`src/rtl/ma_pipeline_lsu.sv`:
```
// ---------------------------------------------------------------------------
// ma_pipeline_lsu
//   Memory-access stage that sits directly after EX. It takes the EX/MA
//   register fields, runs loads and stores over a req/gnt/rvalid data-memory
//   port, aligns and sign/zero-extends load data, picks the writeback value
//   and registers it into MA/WB. Upstream is stalled while a memory
//   transaction cannot complete at the coming edge.
//
// Parameters
//   MAX_WAIT      cycles spent in REQ/WAIT before the access is aborted
//
// Ports
//   clk, reset_n                  clock (rising edge), async active-low reset
//   valid_in .. AddrD_in          EX/MA register fields
//   dmem_req/we/addr/be/wdata     data-memory request channel (out)
//   dmem_gnt                      request accepted this cycle (in)
//   dmem_rvalid/rdata             read response channel (in)
//   stall_out                     hold EX/MA and all earlier stages
//   valid_out .. WB_Result_out    MA/WB register
//   misalign_out                  one-cycle pulse: misaligned access dropped
//   bus_err_out                   one-cycle pulse: access aborted on timeout
//   state_dbg                     current FSM state (IDLE=0, REQ=1, WAIT=2)
//
// Handshake
//   A request is presented while dmem_req=1 and is held stable (address,
//   enables, data) until the cycle dmem_gnt=1; that cycle transfers it. For a
//   load, read data is taken only in a cycle after the grant, in WAIT, when
//   dmem_rvalid=1; rvalid in the grant cycle or outside WAIT is ignored.
// ---------------------------------------------------------------------------
module ma_pipeline_lsu #(
  parameter int unsigned MAX_WAIT = 255
) (
  input  logic        clk,
  input  logic        reset_n,
  input  logic        valid_in,
  input  logic        RegWEn_in,
  input  logic        MemRW_in,
  input  logic [1:0]  WBSel_in,
  input  logic [2:0]  funct3_in,
  input  logic [31:0] ALU_Result_in,
  input  logic [31:0] DataB_in,
  input  logic [31:0] pcPlus4_in,
  input  logic [4:0]  AddrD_in,
  output logic        dmem_req,
  output logic        dmem_we,
  output logic [31:0] dmem_addr,
  output logic [3:0]  dmem_be,
  output logic [31:0] dmem_wdata,
  input  logic        dmem_gnt,
  input  logic        dmem_rvalid,
  input  logic [31:0] dmem_rdata,
  output logic        stall_out,
  output logic        valid_out,
  output logic        RegWEn_out,
  output logic [4:0]  AddrD_out,
  output logic [31:0] WB_Result_out,
  output logic        misalign_out,
  output logic        bus_err_out,
  output logic [1:0]  state_dbg
);

  localparam int unsigned CW = $clog2(MAX_WAIT + 1);
  localparam logic [CW-1:0] CNT_LAST = CW'(MAX_WAIT - 1);

  typedef enum logic [1:0] {
    ST_IDLE = 2'd0,
    ST_REQ  = 2'd1,
    ST_WAIT = 2'd2
  } state_t;

  typedef enum logic [1:0] {
    SZ_BYTE = 2'd0,
    SZ_HALF = 2'd1,
    SZ_WORD = 2'd2
  } size_t;

  state_t         state_q, state_d;
  logic [CW-1:0]  wait_cnt_q;

  logic           memop;
  logic           aligned;
  size_t          size;
  logic [1:0]     off;
  logic           timeout;

  logic           retire;
  logic           ret_wen;
  logic           ret_mis;
  logic           ret_err;

  logic [7:0]     ld_byte;
  logic [15:0]    ld_half;
  logic [31:0]    ld_data;
  logic [31:0]    wb_val;

  // -------------------------------------------------------------------------
  // Decode: a load is any valid non-store whose writeback selects memory.
  // -------------------------------------------------------------------------
  assign memop = valid_in & (MemRW_in | (WBSel_in == 2'b00));
  assign off   = ALU_Result_in[1:0];

  // Size comes from funct3[1:0]; unknown encodings fall back to a word.
  always_comb begin
    size = SZ_WORD;
    case (funct3_in[1:0])
      2'b00:   size = SZ_BYTE;
      2'b01:   size = SZ_HALF;
      default: size = SZ_WORD;
    endcase
  end

  always_comb begin
    aligned = 1'b1;
    case (size)
      SZ_BYTE: aligned = 1'b1;
      SZ_HALF: aligned = ~off[0];
      default: aligned = (off == 2'b00);
    endcase
  end

  // -------------------------------------------------------------------------
  // Request channel: address is word-aligned, store data is replicated into
  // every lane so the byte enables alone select what memory writes.
  // -------------------------------------------------------------------------
  assign dmem_addr = {ALU_Result_in[31:2], 2'b00};
  assign dmem_we   = dmem_req & MemRW_in;

  always_comb begin
    dmem_be    = 4'b1111;
    dmem_wdata = DataB_in;
    case (size)
      SZ_BYTE: begin
        dmem_be    = 4'b0001 << off;
        dmem_wdata = {4{DataB_in[7:0]}};
      end
      SZ_HALF: begin
        dmem_be    = 4'b0011 << {off[1], 1'b0};
        dmem_wdata = {2{DataB_in[15:0]}};
      end
      default: begin
        dmem_be    = 4'b1111;
        dmem_wdata = DataB_in;
      end
    endcase
  end

  // -------------------------------------------------------------------------
  // Load alignment and extension.
  // -------------------------------------------------------------------------
  always_comb begin
    ld_byte = dmem_rdata[7:0];
    case (off)
      2'd0: ld_byte = dmem_rdata[7:0];
      2'd1: ld_byte = dmem_rdata[15:8];
      2'd2: ld_byte = dmem_rdata[23:16];
      2'd3: ld_byte = dmem_rdata[31:24];
      default: ld_byte = dmem_rdata[7:0];
    endcase
  end

  assign ld_half = off[1] ? dmem_rdata[31:16] : dmem_rdata[15:0];

  always_comb begin
    ld_data = dmem_rdata;
    case (funct3_in)
      3'b000:  ld_data = {{24{ld_byte[7]}}, ld_byte};
      3'b001:  ld_data = {{16{ld_half[15]}}, ld_half};
      3'b100:  ld_data = {24'd0, ld_byte};
      3'b101:  ld_data = {16'd0, ld_half};
      default: ld_data = dmem_rdata;
    endcase
  end

  always_comb begin
    wb_val = ALU_Result_in;
    case (WBSel_in)
      2'b00:   wb_val = ld_data;
      2'b10:   wb_val = pcPlus4_in;
      default: wb_val = ALU_Result_in;
    endcase
  end

  // -------------------------------------------------------------------------
  // FSM: next state, request, retirement and stall.
  // The counter holds the number of earlier cycles already spent in REQ/WAIT,
  // so the MAX_WAIT-th such cycle is the one that aborts.
  // A grant or read response in the abort cycle still completes the access.
  // -------------------------------------------------------------------------
  assign timeout = (state_q != ST_IDLE) && (wait_cnt_q == CNT_LAST);

  always_comb begin
    state_d  = state_q;
    dmem_req = 1'b0;
    retire   = 1'b0;
    ret_wen  = RegWEn_in;
    ret_mis  = 1'b0;
    ret_err  = 1'b0;
    case (state_q)
      ST_IDLE: begin
        if (valid_in) begin
          if (!memop) begin
            retire = 1'b1;
          end else if (!aligned) begin
            retire  = 1'b1;
            ret_wen = 1'b0;
            ret_mis = 1'b1;
          end else begin
            dmem_req = 1'b1;
            if (dmem_gnt) begin
              if (MemRW_in) retire  = 1'b1;
              else          state_d = ST_WAIT;
            end else begin
              state_d = ST_REQ;
            end
          end
        end
      end
      ST_REQ: begin
        dmem_req = 1'b1;
        if (dmem_gnt) begin
          if (MemRW_in) begin
            retire  = 1'b1;
            state_d = ST_IDLE;
          end else begin
            state_d = ST_WAIT;
          end
        end else if (timeout) begin
          retire  = 1'b1;
          ret_wen = 1'b0;
          ret_err = 1'b1;
          state_d = ST_IDLE;
        end
      end
      ST_WAIT: begin
        if (dmem_rvalid) begin
          retire  = 1'b1;
          state_d = ST_IDLE;
        end else if (timeout) begin
          retire  = 1'b1;
          ret_wen = 1'b0;
          ret_err = 1'b1;
          state_d = ST_IDLE;
        end
      end
      default: begin
        state_d = ST_IDLE;
      end
    endcase
  end

  // High in every cycle where an aligned memory access cannot retire at the
  // coming edge; misaligned accesses and non-memory ops never stall.
  assign stall_out = memop & aligned & ~retire;
  assign state_dbg = state_q;

  always_ff @(posedge clk or negedge reset_n) begin
    if (!reset_n) begin
      state_q    <= ST_IDLE;
      wait_cnt_q <= '0;
    end else begin
      state_q    <= state_d;
      wait_cnt_q <= (state_q == ST_IDLE) ? '0 : wait_cnt_q + CW'(1);
    end
  end

  // -------------------------------------------------------------------------
  // MA/WB register: non-retiring cycles insert a bubble; destination and
  // result hold their last retired values.
  // -------------------------------------------------------------------------
  always_ff @(posedge clk or negedge reset_n) begin
    if (!reset_n) begin
      valid_out     <= 1'b0;
      RegWEn_out    <= 1'b0;
      AddrD_out     <= 5'd0;
      WB_Result_out <= 32'd0;
      misalign_out  <= 1'b0;
      bus_err_out   <= 1'b0;
    end else if (retire) begin
      valid_out     <= 1'b1;
      RegWEn_out    <= ret_wen;
      AddrD_out     <= AddrD_in;
      WB_Result_out <= wb_val;
      misalign_out  <= ret_mis;
      bus_err_out   <= ret_err;
    end else begin
      valid_out     <= 1'b0;
      RegWEn_out    <= 1'b0;
      misalign_out  <= 1'b0;
      bus_err_out   <= 1'b0;
    end
  end

endmodule

```
`config.mk`:
```
export PLATFORM = asap7
export DESIGN_NAME = ma_pipeline_lsu
export DESIGN_NICKNAME = d
export VERILOG_FILES = /design/src/rtl/ma_pipeline_lsu.sv
export SDC_FILE = /design/constraint.sdc
export NUM_CORES = 1
export LEC_CHECK = 0
export ABC_AREA = 1
export ABC_CLOCK_PERIOD_IN_PS = 740
export BUFFER_PORTS_ARGS = -buffer_cell BUFx2_ASAP7_75t_R
export CAP_MARGIN = 40
export CELL_PAD_IN_SITES_DETAIL_PLACEMENT = 1
export CELL_PAD_IN_SITES_GLOBAL_PLACEMENT = 2
export CORE_MARGIN = 3
export CORE_UTILIZATION = 25
export CORNER = WC
export CTS_BUF_LIST = BUFx2_ASAP7_75t_R BUFx4_ASAP7_75t_R BUFx8_ASAP7_75t_R
export DETAILED_ROUTE_END_ITERATION = 10
export PLACE_DENSITY = 0.7
export SLEW_MARGIN = 20
export SYNTH_ARGS = -nofsm -noshare
export SYNTH_HDL_FRONTEND = slang
export SYNTH_SLANG_ARGS = --single-unit
```
`constraint.sdc`:
```
# times in ps, capacitances in fF
create_clock -name clk -period 740 [get_ports clk]
set_clock_uncertainty 15 [all_clocks]
set_input_delay 74 -clock clk [delete_from_list [all_inputs] [get_ports clk]]
set_output_delay 74 -clock clk [all_outputs]
set_load 5 [all_outputs]
```
---- Yosys cells after proc, flatten, opt, wreduce, memory -nomap -nowiden ----
Index checks and enable logic that the tools add are counted.
operators by class
  bitwise logic cells ..................... 7
  $add $sub $neg .......................... 1
  equality and inequality tests ........... 16
  shift operators ......................... 2
  reduce and logical (&&, ||, !) cells .... 9
  mux-type cells .......................... 50
operator list
  kind                                                  count
  case mux 32 bit (2 select lines)                      2
  case mux 32 bit (4 select lines)                      1
  case mux 8 bit (4 select lines)                       1
  2-to-1 mux 1 bit                                      27
  2-to-1 mux 2 bit                                      9
  2-to-1 mux 16 bit                                     1
  logical NOT 2 bit                                     5
  adder 8 x 1 -> 8 bit (second input constant)          1
  equality test 2 x 1 -> 1 bit (second input constant)  4
  equality test 2 bit (second input constant)           4
  equality test 8 bit (second input constant)           1
  2-to-1 mux 8 bit                                      1
  case mux 4 bit (2 select lines)                       1
  equality test 3 bit (second input constant)           2
  inequality test 2 bit (second input constant)         3
  case mux 1 bit (2 select lines)                       3
  case mux 1 bit (3 select lines)                       2
  case mux 2 bit (3 select lines)                       1
  bitwise AND 1 bit                                     4
  case mux 2 bit (2 select lines)                       1
  AND reduction 4 bit                                   1
  left shift 1 x 2 -> 4 bit (first input constant)      1
  left shift 2 x 2 -> 4 bit (first input constant)      1
  equality test 3 x 1 -> 1 bit (second input constant)  1
  6 further kinds                                       7
word-level totals
  output and inout port bits .............. 114
  word-level logic and storage cells ...... 93
  register bits after elaboration ......... 51

---- Logic depth before layout (Yosys ltp) ----
Gate-level depths: netlist (run 1).
  depth after elaboration ................. 10
  gate-level depth with buffers ........... 11
  depth with buffers taken out ............ 8

---- Worst setup path before layout (run 1) ----
Ideal clock, no wire load.
  path type ............................... register -> output
  from .................................... reg wait_cnt_q[0]
  to ...................................... out stall_out
  stages on the path, launching flop included .. 10
  path slack .............................. 188.7 ps
  arrival time ............................ 462.3 ps
  required time ........................... 651.0 ps
  cells stage by stage .................... DFFASRHQNx1 > INVx2 > NOR2x1 > NAND2x1 > NOR3x1 > OAI21x1 > AND2x2 > BUFx6f > BUFx4f > AND3x1
between the ends
  longest elaborated chain between the ends .. 7
  elaborated cells on any way between the ends .. 8
ends and longest elaborated chain
  item                                 line      RTL
  from (decl)                          78        logic [CW-1:0] wait_cnt_q;
  from (signal assigned)               262       wait_cnt_q <= (state_q == ST_IDLE) ? '0 : wait_cnt_q + CW'(1);
  equality test 8 bit (*)              189       assign timeout = (state_q != ST_IDLE) && (wait_cnt_q == CNT_LAST);
  logical AND 1 bit (*)                189
  2-to-1 mux 1 bit (*)                 227, 238
  2-to-1 mux 1 bit (on tied branches)  235, 220
  case mux 1 bit (3 select lines) (*)  198       case (state_q)
  NOT 1 bit (*)                        253       assign stall_out = memop & aligned & ~retire;
  bitwise AND 1 bit (*)                253
  to (decl)                            52        output logic stall_out,
Mark *: on every way between the ends. The rest lies on a longest branch, timed or not.

---- Final worst setup path (run 1) ----
Ends and elaborated chain as after synthesis.

==> results of run 1 <==
-- worst paths after layout --
check	startpoint	end	slack, ps
max	wait_cnt_q[0]	stall_out	74
min	reset_n	wait_cnt_q[7]	3
max reg2reg	state_dbg[1]	WB_Result_out[6]	170
min reg2reg	wait_cnt_q[3]	wait_cnt_q[3]	91
max in group asynchronous	reset_n	WB_Result_out[25]	538
min in group clk	dmem_rvalid	state_dbg[1]	7
-- where the power goes --
group | internal [mW] | switching (mW)
registers | 0.0933 | 0.00879
logic | 0.0917 | 0.181
clock network | 0.0116 | 0.0214
total | 0.197 | 0.211
-- through the flow --
| step | hold slack [ps] | instances | total power [mW] | utilization | worst slack [ps] |
|---|---|---|---|---|---|
| floorplan | 30.8 | 666 | 0.318 | - | 189 |
| finish | 3.47 | 995 | 0.408 | 0.329 | 74.0 |
| CTS | 2.54 | 995 | 0.416 | 0.329 | 59.9 |
| detailed placement | 89.4 | 981 | 0.382 | 0.325 | 133 |
| global route | 2.46 | 995 | 0.429 | 0.329 | 39.7 |
| global placement | 89.3 | 981 | 0.382 | 0.325 | 133 |
-- cells by family after synthesis --
| family | count (synthesis) | share of synthesized area |
|---|---|---|
| AND/OR/NAND/NOR | 248 | 0.361 |
| buffers and inverters | 166 | 0.142 |
| AO/OA/AOI/OAI | 148 | 0.236 |
| flip-flops | 51 | 0.260 |
| other | 2 | 0.00118 |
-- sequential cells by signal, indices dropped and copies added, names as in the netlist --
signal	cells
AddrD_out	5
RegWEn_out	1
WB_Result_out	32
bus_err_out	1
misalign_out	1
state_dbg	2
valid_out	1
wait_cnt_q	8
-- per-layer routing --
metal  wire length, µm  vias up
M1                   -     2412
M2                 968     3270
M3                1080      403
M4                 599      126
M5                 248        0
M6                   0        0
M7                   0        -
-- layout by cell type (no fill, tap or decap), types with 3 or more instances in the layout --
cell type	Yosys	final
AND3x1	6	6
NOR3x1	18	18
BUFx4	1	5
AOI21x1	15	15
AND2x2	40	40
NOR2x1	35	35
AO221x1	8	8
OAI22x1	9	9
NAND2x2	17	17
INVx1	85	84
OA21x2	12	12
BUFx3	4	7
AO21x1	33	33
TIEHIx1	1	51
NAND2x1	84	84
INVx2	2	3
OAI21x1	38	38
DFFASRHQNx1	51	51
OR3x1	10	10
AOI22x1	31	31
BUFx2	61	268
NAND3x1	38	38
-- worst max-delay path, cell delays in order, from the launching register on --
cell and delay (ps):
DFFASRHQNx1 120, INVx2 30, NOR2x1 25, NAND2x1 42, NOR3x1 42, OAI21x1 34
AND2x2 85, AND3x1 63, BUFx2 47
-- timing repair --
action / 4_1_cts / 5_1_grt
hold buffers: 6 / 0
setup endpoints to repair: 0 / 0
endpoints found under the hold margin: 33 / 0
-- final cells by class --
class                   count  share of cell area
clock buffers               6             0.00617
repair buffers            276               0.215
tie cells                  53              0.0245
clock inverters             2             0.00154
multi-input cells         396               0.469
well taps                 124              0.0383
flip-flops and latches     51               0.205
inverters                  87              0.0407
==> flow_metrics.tcl, run 1 <==
set metrics [dict create \
    n_antenna_cell 0 \
    ir_drop_uv 1190 \
    ys_seq_elements 51 \
    cts_sinks 51 \
    syn_area_um2 74.2 \
    finalHoldViolCount 0 \
    multi_input_area_um2 44.3 \
    grt_pass1_vias 6078 \
    post_cts.repair.setup_buffers 0 \
    use_m3 0.102 \
    initial_core_util 0.258 \
    powerDensity_mw_per_mm2 4320 \
    drv_cap 0 \
    grt_use_m4 0.0684 \
    ioPinCount 259 \
    layout-drive-gt1-share 0.409 \
    final_nets 1015 \
    dieArea_um2 540 \
    fin_crit_sh 0.900 \
    worst_pin_slew_ps 216 \
    vias 6211 \
    ys_types 28 \
    ant_nets 0 \
    cts_tree "done" \
    rows 62 \
    maxSlewHeadroom 0.324 \
    maxSlewViolCount 0 \
    reg2regPathDepth 7 \
    place.gp.congestion 0.549 \
    area_growth_syn_to_layout_pct 27.2 \
    cts_resized 0 \
    synth_most_common_cell "INVx1" \
    dpl.hpwl_um 2490 \
    synth_area_leaders "DFFASRHQNx1, NAND2x1, NAND3x1" \
    cts_root_buf "BUFx4" \
    fmax_mhz 1500 \
    worst_setup_path_end_kind "output pin" \
    path_class "reg2out" \
    die_x_um 23.2 \
    num-fill-cells 1789 \
    synthFlopType "DFFASRHQNx1" \
    port_buffers 256 \
    fin_area_um2 94.5 \
    cts_inserted_buffers 5 \
    synth_area_leader_cell "DFFASRHQNx1" \
    period_needed_ps 666 \
    synthArstFlopShare 1.00 \
    ctsLongestPathBuffers 2 \
    drt_iter0_drc 140 \
    min_path_type "in2async" \
    drc 0 \
    cp.required_ps 651 \
    p_leak_nw 863 \
    grt_use_total 0.0632 \
    clock_latency_ps 88 \
    cp.arrival_ps 577 \
    wl_per_cell_um 2.91 \
    h-tree-depth 2 \
    path_clk_slew_ps 47 \
    fp.coreArea_um2 287 \
    grt_pass1_wl_um 4050 \
    wl_um 2900 \
    firstDrtPassIters 4 \
    setup_viol 0 \
    synth.avg_cell_area_um2 0.121 \
    top_usage_layer "M2" \
    fp.dieH_um 23.2 \
    grt_start_max_net_pins 38 \
    outcome "complete, no violations" \
    regArea_um2 19.3 \
    synth_top_area_share 0.260 \
    grt_use_m2 0.116 \
    grt_overflow 0 \
    tns_ps 0 \
    postPlaceCellArea_um2 93.3 \
    rsz0062_at_grt "no" \
    cp_max_fo 12 \
    synth_common_cells "INVx1, NAND2x1, BUFx2, DFFASRHQNx1, AND2x2" \
    yosysWarningCount 1 \
    via_per_inst 6.24 \
    synth_cells 615 \
    seq_area_frac_synth 0.260 \
    cp-start-kind "flip-flop" \
]
Power figures use the tool's default switching activity.
==> run 2, diff against run 1 <==
- CORE_ASPECT_RATIO: not set -> 0.7
==> run 2 against run 1 <==
Wire length increased by 2.8%; utilization is 0.093 points lower; count of clock-buffer cells in the layout up 2; critical path depth shrank 2; final cell count fell by 1.4%; sequential share of layout area is essentially flat; critical path type unchanged; largest cell class unchanged; largest power group unchanged.
==> flow_metrics.tcl, run 2 (synthesized netlist as in run 1, its figures left out) <==
set metrics [dict create \
    drv_cap 0 \
    n_antenna_cell 0 \
    internal-power_mw 0.202 \
    maxSlewHeadroom 0.283 \
    initial_core_util 0.258 \
    cp-start-kind "flip-flop" \
    place.gp.congestion 0.536 \
    rsz0062_at_grt "no" \
    clock_latency_ps 88 \
    largest_reg_flops 32 \
    layout_common_cells "BUFx2, INVx1, NAND2x1" \
    h-tree-depth 2 \
    setup_slack_ps 91.8 \
    post_cts.repair.setup_buffers 0 \
    layout-drive-gt1-share 0.413 \
    grt_start_max_net_pins 33 \
    grt_pass1_vias 6113 \
    path_class "reg2out" \
    min_path_type "in2async" \
    ff2ff_setup_slack_ps 138 \
    ir_drop_uv 1440 \
    multi_input_area_um2 44.3 \
    powerDensity_mw_per_mm2 4400 \
    r2r_start "state_dbg[1]" \
    power_frac_comb 0.661 \
    wl_per_cell_um 3.04 \
    rows 52 \
    grt_use_total 0.0631 \
    cp.arrival_ps 559 \
    cts_sinks 51 \
    pre_cts_ws_ps 143 \
    ant_nets 0 \
    largestRegisters "WB_Result_out: 32 flops, wait_cnt_q: 8 flops, AddrD_out: 5 flops" \
    switching_share 0.511 \
    firstDrtPassIters 4 \
    num-fill-cells 1776 \
    fin_crit_sh 0.876 \
    drc 0 \
    p_seq_frac 0.246 \
    port_buffers 256 \
    dpl.hpwl_um 2580 \
    final_common_cell "BUFx2" \
    drt_iter0_drc 88 \
    fmax_mhz 1540 \
    setup_viol 0 \
    worst_setup_path_end_kind "output pin" \
    tns_ps 0 \
    path_clk_slew_ps 45 \
    reg2regPathDepth 7 \
    period_needed_ps 648 \
    ioPinCount 259 \
    reg2reg_to "WB_Result_out[5]" \
    area_growth_syn_to_layout_pct 27.2 \
    cp.required_ps 651 \
    outcome "complete, no violations" \
    ctsLongestPathBuffers 2 \
    final_nets 1021 \
    grt_pass1_wl_um 4090 \
    cts_inserted_buffers 5 \
    dieArea_um2 543 \
    die_x_um 26.6 \
    regArea_um2 19.3 \
    vias 6360 \
    clock_power_share 0.093 \
    worst_pin_slew_ps 230 \
    power.switching_mw 0.212 \
    p_leak_nw 870 \
    cts_tree "done" \
    fp.dieH_um 20.4 \
    fp.coreArea_um2 288 \
    maxSlewViolCount 0 \
    cp_max_fo 10 \
    via_per_inst 6.48 \
    top_register "WB_Result_out" \
    cts_root_buf "BUFx4" \
    grt_overflow 0 \
    wl_um 2980 \
    finalHoldViolCount 0 \
]
-- run 2: cell types whose count changed in the layout (fill, tap and decap cells not counted) --
| cell | change |
|---|---|
| BUFx5 | -2 |
| BUFx2 | +10 |
| BUFx8 | +2 |
| INVx3 | -2 |
| BUFx3 | -2 |
-- run 2: timing repair --
item                       CTS  global route
gates resized for setup      0             0
setup endpoints to repair    0             0
hold buffers                 6             0
hold endpoints to repair    34             0
-- run 2: how the worst max path moves through the flow --
| stage | from | to |
|---|---|---|
| final | state_dbg[1] | stall_out |
| after global routing | wait_cnt_q[0] | stall_out |
| after CTS | wait_cnt_q[0] | stall_out |
| after detailed placement | state_dbg[1] | WB_Result_out[4] |
| after global placement | state_dbg[1] | WB_Result_out[5] |
| after floorplan | wait_cnt_q[0] | stall_out |
-- run 2: area by class of cell --
type | instances | share of cell area
Multi-Input combinational cell | 396 | 0.469
Timing Repair Buffer | 282 | 0.219
Sequential cell | 51 | 0.205
Tap cell | 104 | 0.0321
Tie cell | 53 | 0.0246
Clock buffer | 8 | 0.00988
Inverter | 87 | 0.0408
-- run 2: per-layer routing --
metal / wire, µm / up-vias / global-route usage / share of wire
M5: 424 / 2 / 0.0463 / 0.14
M1: - / 2424 / - / -
M4: 388 / 195 / 0.0469 / 0.13
M6: 0 / 0 / 0 / 0
M3: 1070 / 376 / 0.0977 / 0.36
M7: 0 / - / 0 / 0
M2: 1100 / 3363 / 0.126 / 0.37
-- run 2: through the flow --
| stage | total power, mW | std cells | utilization | hold slack (ps) | instance area, µm² |
|---|---|---|---|---|---|
| final | 0.415 | 981 | 0.328 | 3.64 | 94.4 |
| after global routing | 0.436 | 981 | 0.328 | 3.20 | 94.4 |
| after CTS | 0.422 | 981 | 0.328 | 5.58 | 94.4 |
| after detailed placement | 0.383 | 967 | 0.323 | 89.0 | 93.0 |
| after global placement | 0.382 | 967 | 0.323 | 90.2 | 93.0 |
| after floorplan | 0.318 | 666 | - | 30.8 | 76.5 |
-- run 2: power by group through the flow --
| stage | clock network (mW) | registers, mW | logic (mW) |
|---|---|---|---|
| 3_5_place_dp | 0 | 0.104 | 0.279 |
| 5_1_grt | 0.0416 | 0.104 | 0.291 |
| 3_3_place_gp | 0 | 0.104 | 0.278 |
| 6_report | 0.0385 | 0.102 | 0.275 |
| 2_1_floorplan | 0 | 0.103 | 0.215 |
| 4_1_cts | 0.0395 | 0.102 | 0.280 |
-- run 2: critical path: stages, from the launching register on --
cell,delay [ps]
DFFASRHQNx1,129
AND2x2,67
INVx1,64
AOI21x1,50
NAND2x2,61
AND3x1,53
BUFx2,46
==> run 3, diff against run 2 <==
- ABC_AREA: 1 -> not set
- CORE_ASPECT_RATIO: 0.7 -> 2
- CTS_CLUSTER_DIAMETER: not set -> 10
- PLACE_DENSITY: 0.7 -> 0.74
==> run 3 against run 2 <==
Critical path depth unchanged; register-to-register slack got worse by 35 ps; die area decreased by 9.7%; hold slack got worse by 2.9 ps; sequential cell count unchanged; largest cell class unchanged; wire length decreased by 0.87%; combinational power decreased by 8.4%.
==> flow_metrics.tcl, run 3 <==
set metrics [dict create \
    outcome "complete, no violations" \
    cts_inserted_buffers 5 \
    finalNonFillerCells 944 \
    via_per_inst 6.28 \
    fin_crit_sh 0.873 \
    maxSlewHeadroom 0.276 \
    synthArstFlopShare 1.00 \
    rows 82 \
    path_clk_slew_ps 32 \
    tns_ps 0 \
    firstDrtPassIters 4 \
    clock_power_share 0.112 \
    synth-xor-area-share 0.00509 \
    die_x_um 17.2 \
    layout-drive-gt1-share 0.517 \
    cp_cell_sequence "OR4x1 > OR5x1 > OAI21x1 > AOI21x1 > AND2x2 > BUFx2" \
    ioPinCount 259 \
    place_inst 936 \
    ir_drop_uv 3280 \
    final_common_cell "BUFx2" \
    synth_comb_area_leader "compound AO/OA/AOI/OAI gates" \
    area_growth_syn_to_layout_pct 34.3 \
    synth_cells 537 \
    largestRegisters "WB_Result_out: 32 flops, wait_cnt_q: 8 flops, AddrD_out: 5 flops" \
    grt_use_total 0.0705 \
    initial_core_util 0.255 \
    grt_use_m4 0.0650 \
    grt_pass1_wl_um 4070 \
    post_cts.repair.setup_buffers 0 \
    p_seq_frac 0.281 \
    critPathMaxStageDelay_ps 113 \
    drv_cap 0 \
    synth.avg_cell_area_um2 0.117 \
    synth_area_leaders "DFFASRHQNx1, AO21x1, BUFx2" \
    synth-compound-area-share 0.338 \
    synthFlopType "DFFASRHQNx1" \
    grt_start_max_net_pins 45 \
    final_nets 924 \
    largest_reg_flops 32 \
    top_usage_layer "M3" \
    yosys.area_share.simple 0.196 \
    crit_slowest_cell "OR5x1" \
    crit_family "simple AND/OR/NAND/NOR gates" \
    place.gp.congestion 0.542 \
    powerDensity_mw_per_mm2 4910 \
    layout_common_cells "BUFx2, INVx1, AO21x1" \
    drc 0 \
    power_frac_comb 0.607 \
    seq_area_frac_synth 0.307 \
    cts_resized 0 \
    internal-power_mw 0.224 \
    crit_buf_inv 1 \
    cts_sinks 51 \
    vias 5927 \
    h-tree-depth 2 \
    p_leak_nw 811 \
    dpl.hpwl_um 2530 \
    grt_use_m2 0.115 \
    clock_latency_ps 75 \
    drt_iter0_drc 187 \
    rsz0062_at_grt "no" \
    worst_setup_path_end_kind "output pin" \
    ant_nets 0 \
    path_class "reg2out" \
    ys_types 27 \
    n_antenna_cell 0 \
    synth_area_leader_cell "DFFASRHQNx1" \
    min_path_type "in2async" \
    synth_most_common_cell "BUFx2" \
    cp.required_ps 651 \
    fmax_mhz 1550 \
    cts_root_buf "BUFx8" \
    yosysWarningCount 1 \
    finalHoldViolCount 0 \
    use_m3 0.132 \
    ys_seq_elements 51 \
    power.switching_mw 0.191 \
    switching_share 0.459 \
    grt_pass1_vias 5899 \
    holdBufCountCts 0 \
    cts_tree "done" \
    dieArea_um2 490 \
    wl_per_cell_um 3.13 \
    cp_max_fo 11 \
    cp-start-kind "flip-flop" \
    grt_overflow 0 \
    fp.coreArea_um2 247 \
    wl_um 2950 \
    syn_area_um2 63.0 \
    port_buffers 256 \
    period_needed_ps 646 \
    fp.dieH_um 28.5 \
    cp.arrival_ps 557 \
    synth_common_cells "BUFx2, INVx1, AO21x1, AND2x2, DFFASRHQNx1" \
    maxSlewViolCount 0 \
    worst_pin_slew_ps 232 \
    synth_top_area_share 0.307 \
    synthAdderAreaFrac 0 \
    ctsLongestPathBuffers 2 \
    top_register "WB_Result_out" \
    setup_viol 0 \
]
==> run 3: cell count changes after synthesis, moves of 16 or more <==
cell	previous run	this run
NAND2x2	17	0
OAI21x1	38	8
NAND2x1	84	47
AO221x1	8	24
AOI22x1	31	0
NAND3x1	38	0
AO21x1	33	62
NOR3x1	18	0
NOR2x1	35	4
==> run 3: metrics by stage <==
stage	total power, mW	instance area [µm²]	worst slack, ps	hold WS, ps	util
after floorplan	0.311	65.3	198	30.8	-
after global placement	0.374	83.2	107	67.5	0.336
after detailed placement	0.375	83.2	103	68.6	0.336
after CTS	0.422	84.6	89.6	5.32	0.342
after global routing	0.435	84.6	74.6	1.97	0.342
final	0.415	84.6	94.0	0.758	0.342
==> run 3: power groups by stage <==
stage / clock network, mW / logic (mW) / registers (mW)
5_1_grt: 0.0501 / 0.266 / 0.118
4_1_cts: 0.0476 / 0.257 / 0.117
3_5_place_dp: 0 / 0.257 / 0.118
6_report: 0.0466 / 0.252 / 0.116
3_3_place_gp: 0 / 0.256 / 0.118
2_1_floorplan: 0 / 0.195 / 0.116
==> run 3: path summary, 6_finish.rpt <==
check | startpoint | slack [ps] | cells past startpoint | end
setup / recovery | wait_cnt_q[3] | 94 | 6 | stall_out
hold / removal | reset_n | 0.8 | 1 | valid_out
setup reg to reg | wait_cnt_q[3] | 103 | 6 | WB_Result_out[30]
hold reg to reg | WB_Result_out[7] | 68 | 1 | WB_Result_out[7]
max in group asynchronous | reset_n | 547 | 2 | wait_cnt_q[1]
min in group clk | AddrD_in[4] | 12 | 2 | AddrD_out[4]
==> run 3: layer usage <==
layer	part of all wire	routed length, µm	vias to the layer above
M1	-	-	2206
M2	0.31	902	3185
M3	0.43	1260	419
M4	0.18	538	111
M5	0.086	254	4
M6	0	0	2
M7	0	0	-
==> run 3: kinds of logic (layout without fill, tap and decap cells) <==
| logic type | after synthesis | count (layout) |
|---|---|---|
| flip-flops | 51 | 51 |
| XOR/XNOR | 2 | 2 |
| other | 2 | 53 |
| AND/OR/NAND/NOR | 141 | 141 |
| AO/OA/AOI/OAI | 185 | 185 |
| buffers and inverters | 156 | 348 |
==> run 3: worst reg2reg max path: cells and delay by family, from the launching register on <==
kind            cells  stage delay (ps)
simple gates        2              177
flops               1              112
buf+inv             1              126
compound gates      3              181
==> run 3: layout make-up <==
type	count	area, µm²
Sequential cell	51	19.3
Timing Repair Buffer	267	19.6
Tie cell	53	2.32
Tap cell	164	4.78
Clock buffer	5	0.875
Fill cell	1621	163
Clock inverter	3	0.539
Inverter	73	3.22
Multi-Input combinational cell	328	34.0
